The PDK used here is IHP SG13G2 with a modified .lib file: the timing, capacitance and power values were changed, while the .lef, .gds and wire RC files are unchanged. All results below are for the modified .lib, and differ from what the original PDK gives.

--- src/rtl/ahb_apb_bus_arbiter_pkg.sv ---
`default_nettype none
// +----------------------------------------------------------------------------+
// | Package : ahb_arb_pkg                                                      |
// | Shared state encoding and width helpers for the AHB-to-APB arbiter.        |
// | Revision: 1.0                                                              |
// +----------------------------------------------------------------------------+
package ahb_arb_pkg;

  typedef enum logic [1:0] {
    ST_PARK   = 2'd0,
    ST_OWN    = 2'd1,
    ST_LOCKED = 2'd2
  } arb_state_t;

  localparam int C_MIN_MASTERS = 2;
  localparam int C_MAX_MASTERS = 8;
  localparam int C_MIN_BEATS   = 1;
  localparam int C_MAX_BEATS   = 255;

  function automatic int mw_f(input int n);
    return (n <= 2) ? 1 : $clog2(n);
  endfunction

  function automatic int bw_f(input int b);
    return $clog2(b + 1);
  endfunction

endpackage
`default_nettype wire

--- src/rtl/ahb_apb_bus_arbiter_if.sv ---
`default_nettype none
// +----------------------------------------------------------------------------+
// | Interface : ahb_apb_bus_arbiter_if                                         |
// | Request/grant bundle between the AHB requesters and the bus arbiter.       |
// | Revision  : 1.0                                                            |
// +----------------------------------------------------------------------------+
interface ahb_apb_bus_arbiter_if #(
  parameter int NUM_MASTERS = 4,
  parameter int MAX_BEATS   = 8
) ();
  import ahb_arb_pkg::*;

  localparam int MW = mw_f(NUM_MASTERS);
  localparam int BW = bw_f(MAX_BEATS);

  logic [NUM_MASTERS-1:0] HBUSREQ;
  logic [NUM_MASTERS-1:0] HLOCK;
  logic                   HREADY;
  logic                   Valid;
  logic [NUM_MASTERS-1:0] HGRANT;
  logic [MW-1:0]          HMASTER;
  logic                   HMASTLOCK;
  logic [BW-1:0]          beat_cnt;

  // Requester side: drives requests, observes grants.
  modport master (
    output HBUSREQ, HLOCK, HREADY, Valid,
    input  HGRANT, HMASTER, HMASTLOCK, beat_cnt
  );

  // Arbiter side.
  modport slave (
    input  HBUSREQ, HLOCK, HREADY, Valid,
    output HGRANT, HMASTER, HMASTLOCK, beat_cnt
  );

endinterface
`default_nettype wire

--- src/rtl/ahb_apb_bus_arbiter_rr_select.sv ---
`default_nettype none
// +----------------------------------------------------------------------------+
// | Module  : rr_select                                                        |
// | Combinational round-robin picker: first requester after i_rr_ptr, wrapping.|
// | Revision: 1.0                                                              |
// +----------------------------------------------------------------------------+
module rr_select
  import ahb_arb_pkg::*;
#(
  parameter int NUM_MASTERS = 4,
  parameter int MW          = mw_f(NUM_MASTERS)
) (
  input  logic [NUM_MASTERS-1:0] i_req,
  input  logic [MW-1:0]          i_rr_ptr,
  output logic [MW-1:0]          o_winner,
  output logic                   o_any_req
);

  logic [MW-1:0] w_idx;

  // Scan from the far end back toward rr_ptr+1 so the nearest requester wins last.
  always_comb begin
    o_winner = i_rr_ptr;
    w_idx    = i_rr_ptr;
    for (int i = NUM_MASTERS; i >= 1; i--) begin
      w_idx = MW'((int'(i_rr_ptr) + i) % NUM_MASTERS);
      if (i_req[w_idx]) begin
        o_winner = w_idx;
      end
    end
    o_any_req = |i_req;
  end

endmodule
`default_nettype wire

--- src/rtl/ahb_apb_bus_arbiter.sv ---
`default_nettype none
// +----------------------------------------------------------------------------+
// | Module  : ahb_apb_bus_arbiter                                              |
// | Round-robin AHB arbiter with lock support and beat-limit pre-emption.      |
// | Revision: 1.0                                                              |
// +----------------------------------------------------------------------------+
module ahb_apb_bus_arbiter
  import ahb_arb_pkg::*;
#(
  parameter int NUM_MASTERS    = 4,
  parameter int MAX_BEATS      = 8,
  parameter int DEFAULT_MASTER = 0
) (
  input  logic                  HCLK,
  input  logic                  HRESETn,
  ahb_apb_bus_arbiter_if.slave  bus
);

  localparam int MW = mw_f(NUM_MASTERS);
  localparam int BW = bw_f(MAX_BEATS);

  localparam logic [BW-1:0]          c_max_beats     = BW'(MAX_BEATS);
  localparam logic [MW-1:0]          c_default       = MW'(DEFAULT_MASTER);
  localparam logic [NUM_MASTERS-1:0] c_one           = NUM_MASTERS'(1);
  localparam logic [NUM_MASTERS-1:0] c_default_grant = c_one << DEFAULT_MASTER;

  arb_state_t             r_state, w_state_nxt;
  logic [NUM_MASTERS-1:0] r_hgrant, w_hgrant_nxt;
  logic [MW-1:0]          r_hmaster, w_hmaster_nxt;
  logic [MW-1:0]          r_rr_ptr, w_rr_ptr_nxt;
  logic                   r_hmastlock, w_hmastlock_nxt;
  logic [BW-1:0]          r_beat_cnt, w_beat_cnt_nxt;
  logic [BW-1:0]          w_cnt_inc;
  logic [MW-1:0]          w_winner;
  logic                   w_any_req, w_limit, w_others, w_rearb;

  rr_select #(
    .NUM_MASTERS (NUM_MASTERS),
    .MW          (MW)
  ) u_rr_select (
    .i_req     (bus.HBUSREQ),
    .i_rr_ptr  (r_rr_ptr),
    .o_winner  (w_winner),
    .o_any_req (w_any_req)
  );

  // Saturating beat count as it would stand after this edge.
  assign w_cnt_inc = (bus.Valid && bus.HREADY && (r_beat_cnt != c_max_beats))
                   ? r_beat_cnt + 1'b1 : r_beat_cnt;
  assign w_limit   = (w_cnt_inc == c_max_beats);
  assign w_others  = |(bus.HBUSREQ & ~r_hgrant);

  always_comb begin
    w_state_nxt     = r_state;
    w_hgrant_nxt    = r_hgrant;
    w_hmaster_nxt   = r_hmaster;
    w_rr_ptr_nxt    = r_rr_ptr;
    w_hmastlock_nxt = r_hmastlock;
    w_beat_cnt_nxt  = r_beat_cnt;
    w_rearb         = 1'b0;

    if (bus.HREADY) begin
      unique case (r_state)
        ST_PARK: begin
          w_beat_cnt_nxt = '0;
          w_rearb        = w_any_req;
        end
        ST_OWN, ST_LOCKED: begin
          // A held lock overrides both release and the beat limit.
          if (bus.HLOCK[r_hmaster]) begin
            w_state_nxt     = ST_LOCKED;
            w_hmastlock_nxt = 1'b1;
            w_beat_cnt_nxt  = w_cnt_inc;
          end else if (!bus.HBUSREQ[r_hmaster] || (w_limit && w_others)) begin
            w_rearb = 1'b1;
          end else begin
            w_state_nxt     = ST_OWN;
            w_hmastlock_nxt = 1'b0;
            w_beat_cnt_nxt  = w_limit ? '0 : w_cnt_inc;
          end
        end
        default: begin
          w_state_nxt = ST_PARK;
        end
      endcase

      if (w_rearb) begin
        w_beat_cnt_nxt = '0;
        if (w_any_req) begin
          w_hmaster_nxt   = w_winner;
          w_rr_ptr_nxt    = w_winner;
          w_hmastlock_nxt = bus.HLOCK[w_winner];
          w_state_nxt     = bus.HLOCK[w_winner] ? ST_LOCKED : ST_OWN;
        end else begin
          w_hmaster_nxt   = c_default;
          w_hmastlock_nxt = 1'b0;
          w_state_nxt     = ST_PARK;
        end
        w_hgrant_nxt = c_one << w_hmaster_nxt;
      end
    end
  end

  always_ff @(posedge HCLK or negedge HRESETn) begin
    if (!HRESETn) begin
      r_state     <= ST_PARK;
      r_hgrant    <= c_default_grant;
      r_hmaster   <= c_default;
      r_rr_ptr    <= c_default;
      r_hmastlock <= 1'b0;
      r_beat_cnt  <= '0;
    end else begin
      r_state     <= w_state_nxt;
      r_hgrant    <= w_hgrant_nxt;
      r_hmaster   <= w_hmaster_nxt;
      r_rr_ptr    <= w_rr_ptr_nxt;
      r_hmastlock <= w_hmastlock_nxt;
      r_beat_cnt  <= w_beat_cnt_nxt;
    end
  end

  assign bus.HGRANT    = r_hgrant;
  assign bus.HMASTER   = r_hmaster;
  assign bus.HMASTLOCK = r_hmastlock;
  assign bus.beat_cnt  = r_beat_cnt;

endmodule
`default_nettype wire

--- src/flat_wrapper.sv ---
// flat-port wrapper written by rule: the top's interface ports become plain ports
module ahb_apb_bus_arbiter_flat import ahb_arb_pkg::*;
#(
  parameter int NUM_MASTERS    = 4,
  parameter int MAX_BEATS      = 8,
  parameter int DEFAULT_MASTER = 0
)
  (HCLK, HRESETn, bus_HBUSREQ, bus_HLOCK, bus_HREADY, bus_Valid, bus_HGRANT, bus_HMASTER, bus_HMASTLOCK, bus_beat_cnt);
  ahb_apb_bus_arbiter_if #(.NUM_MASTERS(NUM_MASTERS), .MAX_BEATS(MAX_BEATS)) bus_i ();
  input  logic HCLK;
  input  logic HRESETn;
  input wire logic [$bits(bus_i.HBUSREQ)-1:0] bus_HBUSREQ;
  input wire logic [$bits(bus_i.HLOCK)-1:0] bus_HLOCK;
  input wire logic [$bits(bus_i.HREADY)-1:0] bus_HREADY;
  input wire logic [$bits(bus_i.Valid)-1:0] bus_Valid;
  output wire logic [$bits(bus_i.HGRANT)-1:0] bus_HGRANT;
  output wire logic [$bits(bus_i.HMASTER)-1:0] bus_HMASTER;
  output wire logic [$bits(bus_i.HMASTLOCK)-1:0] bus_HMASTLOCK;
  output wire logic [$bits(bus_i.beat_cnt)-1:0] bus_beat_cnt;
  assign bus_i.HBUSREQ = bus_HBUSREQ;
  assign bus_i.HLOCK = bus_HLOCK;
  assign bus_i.HREADY = bus_HREADY;
  assign bus_i.Valid = bus_Valid;
  assign bus_HGRANT = bus_i.HGRANT;
  assign bus_HMASTER = bus_i.HMASTER;
  assign bus_HMASTLOCK = bus_i.HMASTLOCK;
  assign bus_beat_cnt = bus_i.beat_cnt;
  ahb_apb_bus_arbiter #(.NUM_MASTERS(NUM_MASTERS), .MAX_BEATS(MAX_BEATS), .DEFAULT_MASTER(DEFAULT_MASTER)) u_core (.HCLK(HCLK), .HRESETn(HRESETn), .bus(bus_i));
endmodule
--- config.mk ---
export PLATFORM = ihp-sg13g2
export DESIGN_NAME = ahb_apb_bus_arbiter_flat
export DESIGN_NICKNAME = d
export VERILOG_FILES = /design/src/rtl/ahb_apb_bus_arbiter_pkg.sv /design/src/rtl/ahb_apb_bus_arbiter_if.sv /design/src/rtl/ahb_apb_bus_arbiter_rr_select.sv /design/src/rtl/ahb_apb_bus_arbiter.sv /design/src/flat_wrapper.sv
export SDC_FILE = /design/constraint.sdc
export NUM_CORES = 1
export LEC_CHECK = 0
export ABC_CLOCK_PERIOD_IN_PS = 1900
export BUFFER_PORTS_ARGS = -buffer_cell sg13g2_buf_4
export CAP_MARGIN = 20
export CORE_AREA = 18 18 81 84
export CTS_CLUSTER_SIZE = 5
export DETAILED_ROUTE_END_ITERATION = 12
export DIE_AREA = 0 0 99 102
export LIB_FILES = /design/modified/sg13g2_stdcell_typ_1p20V_25C.lib
export PLACE_DENSITY = 0.76
export RECOVER_POWER = 50
export SYNTH_ARGS = -nofsm -noshare
export SYNTH_HDL_FRONTEND = slang
export SYNTH_SLANG_ARGS = --single-unit
--- constraint.sdc ---
create_clock -name HCLK -period 1.9 [get_ports HCLK]
set_input_delay 0.095 -clock HCLK [delete_from_list [all_inputs] [get_ports HCLK]]
set_output_delay 0.095 -clock HCLK [all_outputs]
set_load 0.01 [all_outputs]
--- ihp-sg13g2_excerpts/config.mk ---
# From ihp-sg13g2/config.mk (excerpt)
# The design's config.mk overrides what is set with ?=.
export DONT_USE_CELLS += \
sg13g2_lgcp_1 \
sg13g2_sighold \
sg13g2_slgcp_1 \
sg13g2_dfrbp_2
export CORE_MARGIN ?= 17.5
export PLACE_DENSITY ?= 0.65
export MIN_ROUTING_LAYER    ?= Metal2
export MAX_ROUTING_LAYER    ?= Metal5
--- ihp-sg13g2_excerpts/tech.lef ---
# From ihp-sg13g2/lef/sg13g2_tech.lef (excerpt)
LAYER Metal2
  TYPE ROUTING ;
  DIRECTION VERTICAL ;
  PITCH 0.48 ;
  WIDTH 0.20 ;
END Metal2
LAYER Metal3
  TYPE ROUTING ;
  DIRECTION HORIZONTAL ;
  PITCH 0.42 ;
  WIDTH 0.20 ;
END Metal3
LAYER Metal4
  TYPE ROUTING ;
  DIRECTION VERTICAL ;
  PITCH 0.48 ;
  WIDTH 0.20 ;
END Metal4
LAYER Metal5
  TYPE ROUTING ;
  DIRECTION HORIZONTAL ;
  PITCH 0.42 ;
  WIDTH 0.20 ;
END Metal5
# From ihp-sg13g2/lef/sg13g2_stdcell.lef (excerpt)
SITE CoreSite
  CLASS CORE ;
  SIZE 0.48 BY 3.78 ;
END CoreSite
--- ihp-sg13g2_excerpts/setRC.tcl ---
# From ihp-sg13g2/setRC.tcl (excerpt)
# kohm/um and pF/um, for estimates until the routed wires are extracted.
set_layer_rc -layer Metal2 -resistance 2.53519E-03 -capacitance 1.69121E-04
set_layer_rc -layer Metal3 -resistance 1.54329E-03 -capacitance 1.82832E-04
set_layer_rc -layer Metal4 -resistance 6.31424E-04 -capacitance 1.66454E-04
set_layer_rc -layer Metal5 -resistance 6.84051E-04 -capacitance 8.57431E-05
set_wire_rc -signal -resistance 2.07259E-03 -capacitance 1.73072E-04
set_wire_rc -clock -resistance 2.48603E-03 -capacitance 1.44812E-04
--- ihp-sg13g2_excerpts/modified/cells.lib ---
/* modified .lib: these are not the original PDK's values */
/* Excerpt of the modified library that the flow read. Cells: for some kinds of gate, the type with
   the most instances after synthesis. Some cells of the worst setup path after layout are included.
   Delay tables are given for some arcs of that path, cut to the rows and columns near its slews and
   loads. Where several tables fit an arc's edges, the slowest sets its delay; tables that set no
   delay on this path are left out. Further tables are examples, with their first few index points
   only. Everything else is left out. */
/* /design/modified/sg13g2_stdcell_typ_1p20V_25C.lib (modified) */
library (sg13g2_stdcell_typ_1p20V_25C) {
  delay_model : table_lookup;
  capacitive_load_unit (1,pf);
  leakage_power_unit : "1pW";
  time_unit : "1ns";
  voltage_unit : "1V";
  nom_voltage : 1.2;
  power_lut_template (POWER_7x7ds1) {
    variable_1 : input_transition_time;
    variable_2 : total_output_net_capacitance;
  }
  lu_table_template (TIMING_DELAY_7x7ds1) {
    variable_1 : input_net_transition;
    variable_2 : total_output_net_capacitance;
  }
  power_lut_template (passive_POWER_7x1ds1) {
    variable_1 : input_transition_time;
  }
  cell (sg13g2_a21o_1) {
    area : 12.7008;
    pin (X) {
      direction : "output";
      function : "((A1*A2)+B1)";
      max_capacitance : 0.3;
      timing () {
        related_pin : "A2";
        timing_sense : positive_unate;
        timing_type : combinational;
        when : "!B1";
        cell_rise (TIMING_DELAY_7x7ds1) {
          index_1 ("0.0966, 0.174, 0.3294");
          index_2 ("0.001, 0.0234");
          values ( \
            "0.142672, 0.228596", \
            "0.172027, 0.259275", \
            "0.216312, 0.305944" \
          );
        }
        cell_fall (TIMING_DELAY_7x7ds1) {
          index_1 ("0.0966, 0.174, 0.3294");
          index_2 ("0.001, 0.0234, 0.039");
          values ( \
            "0.159483, 0.2383, 0.282003", \
            "0.185799, 0.266281, 0.310343", \
            "0.225072, 0.30924, 0.353805" \
          );
        }
      }
    }
    pin (A1) {
      direction : "input";
      capacitance : 0.00239147;
    }
    pin (A2) {
      direction : "input";
      capacitance : 0.00247046;
    }
    pin (B1) {
      direction : "input";
      capacitance : 0.00231583;
    }
  }
  cell (sg13g2_a21oi_1) {
    area : 9.072;
    cell_leakage_power : 91.5816;
    pin (Y) {
      direction : "output";
      function : "!((A1*A2)+B1)";
      max_capacitance : 0.3;
    }
    pin (A1) {
      direction : "input";
      capacitance : 0.00265225;
    }
    pin (A2) {
      direction : "input";
      capacitance : 0.00268355;
    }
    pin (B1) {
      direction : "input";
      capacitance : 0.0025329;
    }
  }
  cell (sg13g2_a21oi_2) {
    area : 14.5152;
    pin (Y) {
      direction : "output";
      function : "!((A1*A2)+B1)";
      max_capacitance : 0.6;
      timing () {
        related_pin : "A2";
        timing_sense : negative_unate;
        timing_type : combinational;
        cell_rise (TIMING_DELAY_7x7ds1) {
          index_1 ("0.0186, 0.0966");
          index_2 ("0.001, 0.0468");
          values ( \
            "0.0617044, 0.224725", \
            "0.0950438, 0.264816" \
          );
        }
      }
    }
    pin (A1) {
      direction : "input";
      capacitance : 0.00511548;
    }
    pin (A2) {
      direction : "input";
      capacitance : 0.00535065;
    }
    pin (B1) {
      direction : "input";
      capacitance : 0.0049633;
    }
  }
  cell (sg13g2_and2_1) {
    area : 9.072;
    cell_leakage_power : 169.26;
    pin (X) {
      direction : "output";
      function : "(A*B)";
      max_capacitance : 0.3;
    }
    pin (A) {
      direction : "input";
      capacitance : 0.00287309;
    }
    pin (B) {
      direction : "input";
      capacitance : 0.00286582;
    }
  }
  cell (sg13g2_and4_1) {
    area : 14.5152;
    pin (X) {
      direction : "output";
      function : "(A*B*C*D)";
      max_capacitance : 0.3;
      timing () {
        related_pin : "D";
        timing_sense : positive_unate;
        timing_type : combinational;
        cell_rise (TIMING_DELAY_7x7ds1) {
          index_1 ("0.0186, 0.0966, 0.174, 0.3294");
          index_2 ("0.001, 0.0234");
          values ( \
            "0.115925, 0.184687", \
            "0.139124, 0.208204", \
            "0.156162, 0.22611", \
            "0.182357, 0.254555" \
          );
        }
      }
    }
    pin (A) {
      direction : "input";
      capacitance : 0.00267784;
    }
    pin (B) {
      direction : "input";
      capacitance : 0.00282024;
    }
    pin (C) {
      direction : "input";
      capacitance : 0.00281504;
    }
    pin (D) {
      direction : "input";
      capacitance : 0.00282404;
    }
  }
  cell (sg13g2_buf_1) {
    area : 7.2576;
    cell_leakage_power : 158.856;
    pin (X) {
      direction : "output";
      function : "A";
      max_capacitance : 0.3;
      timing () {
        related_pin : "A";
        timing_sense : positive_unate;
        timing_type : combinational;
        cell_rise (TIMING_DELAY_7x7ds1) {
          index_1 ("0.0186, 0.0966, 0.174");
          index_2 ("0.001, 0.0234");
          values ( \
            "0.0367787, 0.0853331", \
            "0.061401, 0.110429", \
            "0.0768031, 0.126376" \
          );
        }
      }
    }
    pin (A) {
      direction : "input";
      capacitance : 0.00196915;
    }
  }
  cell (sg13g2_dfrbpq_1) {
    area : 48.9888;
    cell_leakage_power : 694.302;
    pin (Q) {
      direction : "output";
      function : "IQ";
      max_capacitance : 0.3;
      timing () {
        related_pin : "CLK";
        timing_sense : non_unate;
        timing_type : rising_edge;
        cell_rise (TIMING_DELAY_7x7ds1) {
          index_1 ("0.0186, 0.0966, 0.174");
          index_2 ("0.001, 0.0234, 0.039, 0.0648");
          values ( \
            "0.123486, 0.175029, 0.209249, 0.266026", \
            "0.153168, 0.205165, 0.239476, 0.29597", \
            "0.173446, 0.225348, 0.25965, 0.316136" \
          );
        }
      }
    }
    pin (CLK) {
      direction : "input";
      capacitance : 0.00271429;
      internal_power () {
        rise_power (passive_POWER_7x1ds1) {
          index_1 ("0.0186, 0.0966");
          values ( \
            "0.00883744, 0.0085284" \
          );
        }
      }
    }
    pin (D) {
      direction : "input";
      capacitance : 0.00139123;
    }
    pin (RESET_B) {
      direction : "input";
      capacitance : 0.00498493;
    }
    ff (IQ,IQN) {
      clear : "RESET_B'";
      clocked_on : "CLK";
      next_state : "D";
    }
  }
  cell (sg13g2_inv_1) {
    area : 5.4432;
    cell_leakage_power : 76.8639;
    pin (Y) {
      direction : "output";
      function : "!(A)";
      max_capacitance : 0.3;
      timing () {
        related_pin : "A";
        timing_sense : negative_unate;
        timing_type : combinational;
        cell_rise (TIMING_DELAY_7x7ds1) {
          index_1 ("0.0186, 0.0966");
          index_2 ("0.001, 0.0234, 0.039");
          values ( \
            "0.0185082, 0.0764072, 0.115323", \
            "0.0358501, 0.114641, 0.155108" \
          );
        }
      }
    }
    pin (A) {
      direction : "input";
      capacitance : 0.00344094;
    }
  }
  cell (sg13g2_mux4_1) {
    area : 38.1024;
    cell_leakage_power : 432.427;
    pin (X) {
      direction : "output";
      function : "(A0*(!S0*!S1))+(A1*(S0*!S1))+(A2*(!S0*S1))+(A3*(S0*S1))";
      max_capacitance : 0.3;
      timing () {
        related_pin : "A0";
        timing_sense : positive_unate;
        timing_type : combinational;
        cell_rise (TIMING_DELAY_7x7ds1) {
          index_1 ("0.0186, 0.0966, 0.174");
          index_2 ("0.001, 0.0234");
          values ( \
            "0.0921203, 0.145507", \
            "0.114199, 0.167676", \
            "0.132662, 0.186775" \
          );
        }
      }
      internal_power () {
        related_pin : "S1";
        rise_power (POWER_7x7ds1) {
          index_1 ("0.0186, 0.0966, 0.174");
          index_2 ("0.001, 0.0234");
          values ( \
            "0.00535426, 0.00556968", \
            "0.00556551, 0.00582643", \
            "0.00576131, 0.00595866" \
          );
        }
      }
    }
    pin (A0) {
      direction : "input";
      capacitance : 0.00258763;
    }
    pin (A1) {
      direction : "input";
      capacitance : 0.00256656;
    }
    pin (A2) {
      direction : "input";
      capacitance : 0.00258638;
    }
    pin (A3) {
      direction : "input";
      capacitance : 0.00264381;
    }
    pin (S0) {
      direction : "input";
      capacitance : 0.00767137;
    }
    pin (S1) {
      direction : "input";
      capacitance : 0.00466679;
    }
  }
  cell (sg13g2_nand2_1) {
    area : 7.2576;
    cell_leakage_power : 95.8698;
    pin (Y) {
      direction : "output";
      function : "!(A*B)";
      max_capacitance : 0.3;
      timing () {
        related_pin : "A";
        timing_sense : negative_unate;
        timing_type : combinational;
        cell_rise (TIMING_DELAY_7x7ds1) {
          index_1 ("0.0186, 0.0966, 0.174");
          index_2 ("0.001, 0.0234, 0.039");
          values ( \
            "0.0186288, 0.0712254, 0.106679", \
            "0.0358386, 0.106201, 0.142919", \
            "0.044427, 0.133913, 0.175016" \
          );
        }
      }
    }
    pin (A) {
      direction : "input";
      capacitance : 0.00253962;
    }
    pin (B) {
      direction : "input";
      capacitance : 0.00262075;
    }
  }
  cell (sg13g2_nor2b_1) {
    area : 9.072;
    cell_leakage_power : 102.904;
    pin (Y) {
      direction : "output";
      function : "!(A+!B_N)";
      max_capacitance : 0.3;
      timing () {
        related_pin : "A";
        timing_sense : negative_unate;
        timing_type : combinational;
        cell_rise (TIMING_DELAY_7x7ds1) {
          index_1 ("0.0186, 0.0966");
          index_2 ("0.001, 0.0234, 0.039");
          values ( \
            "0.0286108, 0.136151, 0.209187", \
            "0.0471858, 0.164722, 0.237851" \
          );
        }
      }
    }
    pin (A) {
      direction : "input";
      capacitance : 0.00263113;
    }
    pin (B_N) {
      direction : "input";
      capacitance : 0.00203934;
    }
  }
  cell (sg13g2_o21ai_1) {
    area : 9.072;
    cell_leakage_power : 200.091;
    pin (Y) {
      direction : "output";
      function : "!((A1+A2)*B1)";
      max_capacitance : 0.3;
      timing () {
        related_pin : "A2";
        timing_sense : negative_unate;
        timing_type : combinational;
        cell_fall (TIMING_DELAY_7x7ds1) {
          index_1 ("0.0186, 0.0966");
          index_2 ("0.001, 0.0234");
          values ( \
            "0.0460072, 0.156397", \
            "0.0732018, 0.197427" \
          );
        }
      }
      internal_power () {
        related_pin : "B1";
        rise_power (POWER_7x7ds1) {
          index_1 ("0.0186, 0.0966, 0.174");
          index_2 ("0.001, 0.0234, 0.039");
          values ( \
            "0.00134639, 0.00175468, 0.00174862", \
            "0.00122446, 0.00156704, 0.00159802", \
            "0.00134234, 0.00145203, 0.00156044" \
          );
        }
      }
    }
    pin (A1) {
      direction : "input";
      capacitance : 0.00300068;
    }
    pin (A2) {
      direction : "input";
      capacitance : 0.00297313;
    }
    pin (B1) {
      direction : "input";
      capacitance : 0.00285657;
    }
  }
  cell (sg13g2_or4_1) {
    area : 14.5152;
    cell_leakage_power : 127.832;
    pin (X) {
      direction : "output";
      function : "(A+B+C+D)";
      max_capacitance : 0.3;
      timing () {
        related_pin : "A";
        timing_sense : positive_unate;
        timing_type : combinational;
        cell_rise (TIMING_DELAY_7x7ds1) {
          index_1 ("0.0186, 0.0966, 0.174");
          index_2 ("0.001, 0.0234");
          values ( \
            "0.044583, 0.0905461", \
            "0.0730158, 0.118878", \
            "0.0926633, 0.139341" \
          );
        }
      }
    }
    pin (A) {
      direction : "input";
      capacitance : 0.00320893;
    }
    pin (B) {
      direction : "input";
      capacitance : 0.00309647;
    }
    pin (C) {
      direction : "input";
      capacitance : 0.00305584;
    }
    pin (D) {
      direction : "input";
      capacitance : 0.00295404;
    }
  }
  cell (sg13g2_xor2_1) {
    area : 14.5152;
    cell_leakage_power : 166.335;
    pin (X) {
      direction : "output";
      function : "(A^B)";
      max_capacitance : 0.3;
      timing () {
        related_pin : "A";
        timing_sense : non_unate;
        timing_type : combinational;
        cell_rise (TIMING_DELAY_7x7ds1) {
          index_1 ("0.0186, 0.0966");
          index_2 ("0.001, 0.0234, 0.039");
          values ( \
            "0.0452192, 0.146814, 0.216395", \
            "0.0672515, 0.172301, 0.242109" \
          );
        }
      }
    }
    pin (A) {
      direction : "input";
      capacitance : 0.00649216;
    }
    pin (B) {
      direction : "input";
      capacitance : 0.00580324;
    }
  }
}
The following results are with the modified .lib, not the original.
Use of the excerpt's cells after synthesis
Cells by type
  o21ai_1: count 16, area 145.2 um^2
  dfrbpq_1: count 15, area 734.8 um^2
  nand2_1: count 14, area 101.6 um^2
  inv_1: count 13, area 70.8 um^2
  a21oi_1: count 12, area 108.9 um^2
  a21o_1: count 7, area 88.9 um^2
  and2_1: count 7, area 63.5 um^2
  buf_1: count 6, area 43.5 um^2
  mux4_1: count 4, area 152.4 um^2
  nor2b_1: count 4, area 36.3 um^2
  a21oi_2: count 1, area 14.5 um^2
  and4_1: count 1, area 14.5 um^2
  or4_1: count 1, area 14.5 um^2
  xor2_1: count 1, area 14.5 um^2
  types not in the excerpt (12): count 37, area 380.8 um^2
  total: count 139, area 1984.8 um^2

Cell delays on the worst setup path of the routed design
Loads are pin plus wire capacitance. Wire resistance can move a delay away from a plain table lookup.
Launch
  path type: register -> register
  clock arrival at the launching flip-flop: 0.1244 ns
Arcs
  dfrbpq_1: arc CLK -> Q, edges rise -> rise, input wire delay 0.0000 ns, input slew 0.0326 ns, output load 0.0326 pF, cell delay 0.2003 ns, output arrival 0.3247 ns
  and4_1: arc D -> X, edges rise -> rise, input wire delay 0.0004 ns, input slew 0.1086 ns, output load 0.0070 pF, cell delay 0.1603 ns, output arrival 0.4854 ns
  and3_1: arc C -> X, edges rise -> rise, input wire delay 0.0000 ns, input slew 0.0435 ns, output load 0.0049 pF, cell delay 0.1042 ns, output arrival 0.5896 ns
  o21ai_1: arc A2 -> Y, edges rise -> fall, input wire delay 0.0000 ns, input slew 0.0333 ns, output load 0.0197 pF, cell delay 0.1452 ns, output arrival 0.7349 ns
  a21o_1: arc A2 -> X, edges fall -> fall, input wire delay 0.0003 ns, input slew 0.1663 ns, output load 0.0171 pF, cell delay 0.2408 ns, output arrival 0.9760 ns
  a21oi_2: arc A2 -> Y, edges fall -> rise, input wire delay 0.0002 ns, input slew 0.0848 ns, output load 0.0154 pF, cell delay 0.1429 ns, output arrival 1.1191 ns
  a21o_1: arc A2 -> X, edges rise -> rise, input wire delay 0.0001 ns, input slew 0.1167 ns, output load 0.0040 pF, cell delay 0.1617 ns, output arrival 1.2809 ns
End of the path
  arrival time: 1.2809 ns
  required time: 1.9361 ns
  slack: 0.6552 ns

The following results are with the modified .lib, not the original.
==> run metrics <==
syn nets=between 150 and 200; Post-Place Worst Slack=0.6674 ns; setup TNS=0 ns; H-tree depth=2; cts repair resizes=0; postcts setup bufs=0; TritonRoute pass-1 iters=4; Worst VDD drop=4.505 mV; core area=4010 sq um; top post-synthesis cells by area=dfrbpq_1, mux4_1, o21ai_1, a21oi_1, nand2_1; tap cells=0; Sequential Power Share=0.448; clk buf depth=2; top_reg_cell synth=dfrbpq_1; Yosys warning count=1; clk slew on worst S/H paths=0.04 ns; GR Overflow Total=0; ANT nets after route=0; IO buf count=22; Worst Skew=0.003846 ns; hold slack final=0.1976 ns; Mapped Cells=139; hold buffer count at cts=0; ratio of cells with drive above 1 in the final layout=0.1386; drt wl/cell=24.28 um; fin nets=roughly 180; ant diodes=0; Slew HR=0.8456; antenna violations before repair=0; max-fanout violation count=0; global-route wire length before repair=6696 um; Design Area, Final=2335 sq um; die extent in x=about 99 um; Final Max Tran Viols=0; Mapped Avg Cell Area=approximately 14 sq um; arrival time at the worst endpoint=1.28 ns; Period Utilization, post-route=0.6552; pin count of the biggest net entering global routing=9; multi-input combinational cell area=1136 sq um; final hold violations=0; Clock Power Share=0.104; vias in the first global route=1,082; share of the synthesized area in the top cell type=0.3702; CTS Buf Count=5; # rows=17; # DRC=0; Crit. End Element=flop; Hold Path Class=input port to asynchronous set/reset pin; Cell Area, Synth=1985 sq um; f_max=803.4 MHz; post-synthesis sequential area ratio=0.3702; Initial Util=0.4950; Worst path max stage delay=0.24 ns; Worst-Skew Late Latency=0.13 ns; Power Internal=about 0.81 mW; Yosys top cell by area=dfrbpq_1; static leakage=114.2 nW; final wirelength=a little over 4000 um; Slowest-stage cell, CP=a21o_1; P per Cell Area=556.1 nW/um^2; most frequent CP cell=a21o_1; Via-to-Cell Ratio=6.554; gpl congestion=0.5030; io pins=23; CTS tree=done; register bit total from synthesis=15; number of DRC markers in iteration 0=80; Logic pwr share=0.448; P_sw=~0.49 mW; Crit Path Max Fanout=8; MaxCap Viol Count=0; Sw Ratio=0.3744; synth cell count leaders=o21ai_1, dfrbpq_1, nand2_1; PnR Total Power=between 1 and 1.5 mW; root buffer cell=buf_2; vias=1,088; critical path type=flop to flop; die area=10,100 sq um; synth-to-layout area growth=17.64%; detailed placer's ending HPWL=approximately 3300 um; filler cell count=219; CP required=1.94 ns; setup ws final=0.6552 ns; most common cell in the netlist=o21ai_1; die height=102 um; RSZ-0062 raised after global routing=false; run status=finished, final reports clean; Tmin final=1.245 ns; CTS Sinks=15; Seq. cell area=734.8 sq um; Placed Area=between 2000 and 2500 sq um; Critical Path Start Type=flop; count of final setup violators=0; critical path cell sequence=and4_1 -> and3_1 -> o21ai_1 -> a21o_1 -> a21oi_2 -> a21o_1; GRT Total Usage=0.06081; Worst Max-Slew Pin Slew=between 0.3 and 0.4 ns; Synth cell types=26
==> power groups by stage <==
stage | Clock [mW] | Combinational, mW | Sequential (mW)
finish | 0.135 | 0.582 | 0.581
global route | 0.154 | 0.657 | 0.593
CTS | 0.139 | 0.594 | 0.581
detailed placement | 0 | 0.592 | 0.586
global placement | 0 | 0.579 | 0.574
floorplan | 0 | 0.400 | 0.555
==> critical path, delay by kind of cell (launching register included) <==
family | cells | cell delay (ns)
AO/OA/AOI/OAI | 4 | 0.69
AND/OR/NAND/NOR | 2 | 0.26
flip-flops | 1 | 0.20
==> cell families (layout without fill, tap and decap cells) <==
logic type | count (synthesis) | count (layout) | synth area share
AO/OA/AOI/OAI | 41 | 41 | 0.2074
AND/OR/NAND/NOR | 57 | 57 | 0.2624
XOR/XNOR | 1 | 1 | 0.007313
buffers and inverters | 19 | 46 | 0.05759
flip-flops | 15 | 15 | 0.3702
multiplexers | 6 | 6 | 0.09507
==> through the flow <==
stage          cells  utilization
2_1_floorplan    139            -
3_3_place_gp     160       0.5729
3_5_place_dp     160       0.5729
4_1_cts          166       0.5878
5_1_grt          166       0.5824
6_report         166       0.5824
==> path summary, 6_finish.rpt <==
kind,startpoint,endpoint,slack [ns],cells past startpoint
worst max register to register,u_core.bus.beat_cnt[1],u_core.bus.HGRANT[2],0.66,6
min in group HCLK,bus_Valid,u_core.bus.beat_cnt[2],0.20,5
worst min-delay path,HRESETn,u_core.r_rr_ptr[1],0.20,1
worst min register to register,u_core.bus.HMASTLOCK,u_core.bus.HMASTLOCK,0.24,2
max in group asynchronous,HRESETn,u_core.bus.beat_cnt[3],1.49,2
worst max-delay path,u_core.bus.beat_cnt[1],u_core.bus.HGRANT[2],0.66,6
==> sequential cells by signal, summed over array words and instances (netlist names) <==
| signal | count |
|---|---|
| u_core.bus.HGRANT | 4 |
| u_core.bus.HMASTER | 2 |
| u_core.bus.HMASTLOCK | 1 |
| u_core.bus.beat_cnt | 4 |
| u_core.r_rr_ptr | 2 |
| u_core.r_state | 2 |
==> metal layers <==
layer | track usage | vias up | wire (um)
Metal1 | - | 566 | -
Metal2 | 0.1617 | 490 | 2184
Metal3 | 0.08658 | 32 | 1679
Metal4 | 0.002821 | 0 | 167
Metal5 | 0 | - | 0
==> cell usage in the layout (no fill, tap or decap) <==
cell / Yosys / routed
xor2_1: 1 / 1
and4_1: 1 / 1
mux2_1: 2 / 2
nor2_1: 4 / 4
nand3b_1: 1 / 1
a21oi_2: 1 / 1
and3_1: 1 / 1
nand3_1: 5 / 5
dfrbpq_1: 15 / 15
or4_1: 1 / 1
nor4_1: 3 / 3
nor3_1: 4 / 4
mux4_1: 4 / 4
nor2b_1: 4 / 4
buf_4: 0 / 17
nand2_1: 14 / 14
buf_1: 6 / 8
a21o_1: 7 / 7
inv_1: 13 / 13
or2_1: 1 / 1
or3_1: 1 / 1
nand2b_1: 5 / 5
dlygate4sd2_1: 0 / 3
nand4_1: 5 / 5
a22oi_1: 5 / 5
a21oi_1: 12 / 12
and2_1: 7 / 7
o21ai_1: 16 / 16
buf_2: 0 / 5
==> cell type report <==
| type | count | share of cell area |
|---|---|---|
| clock buffer | 6 | 0.02564 |
| inverter | 13 | 0.03030 |
| multi-input combinational | 105 | 0.4864 |
| sequential | 15 | 0.3147 |
| timing repair buffer | 27 | 0.1430 |
Power figures use the tool's default switching activity.
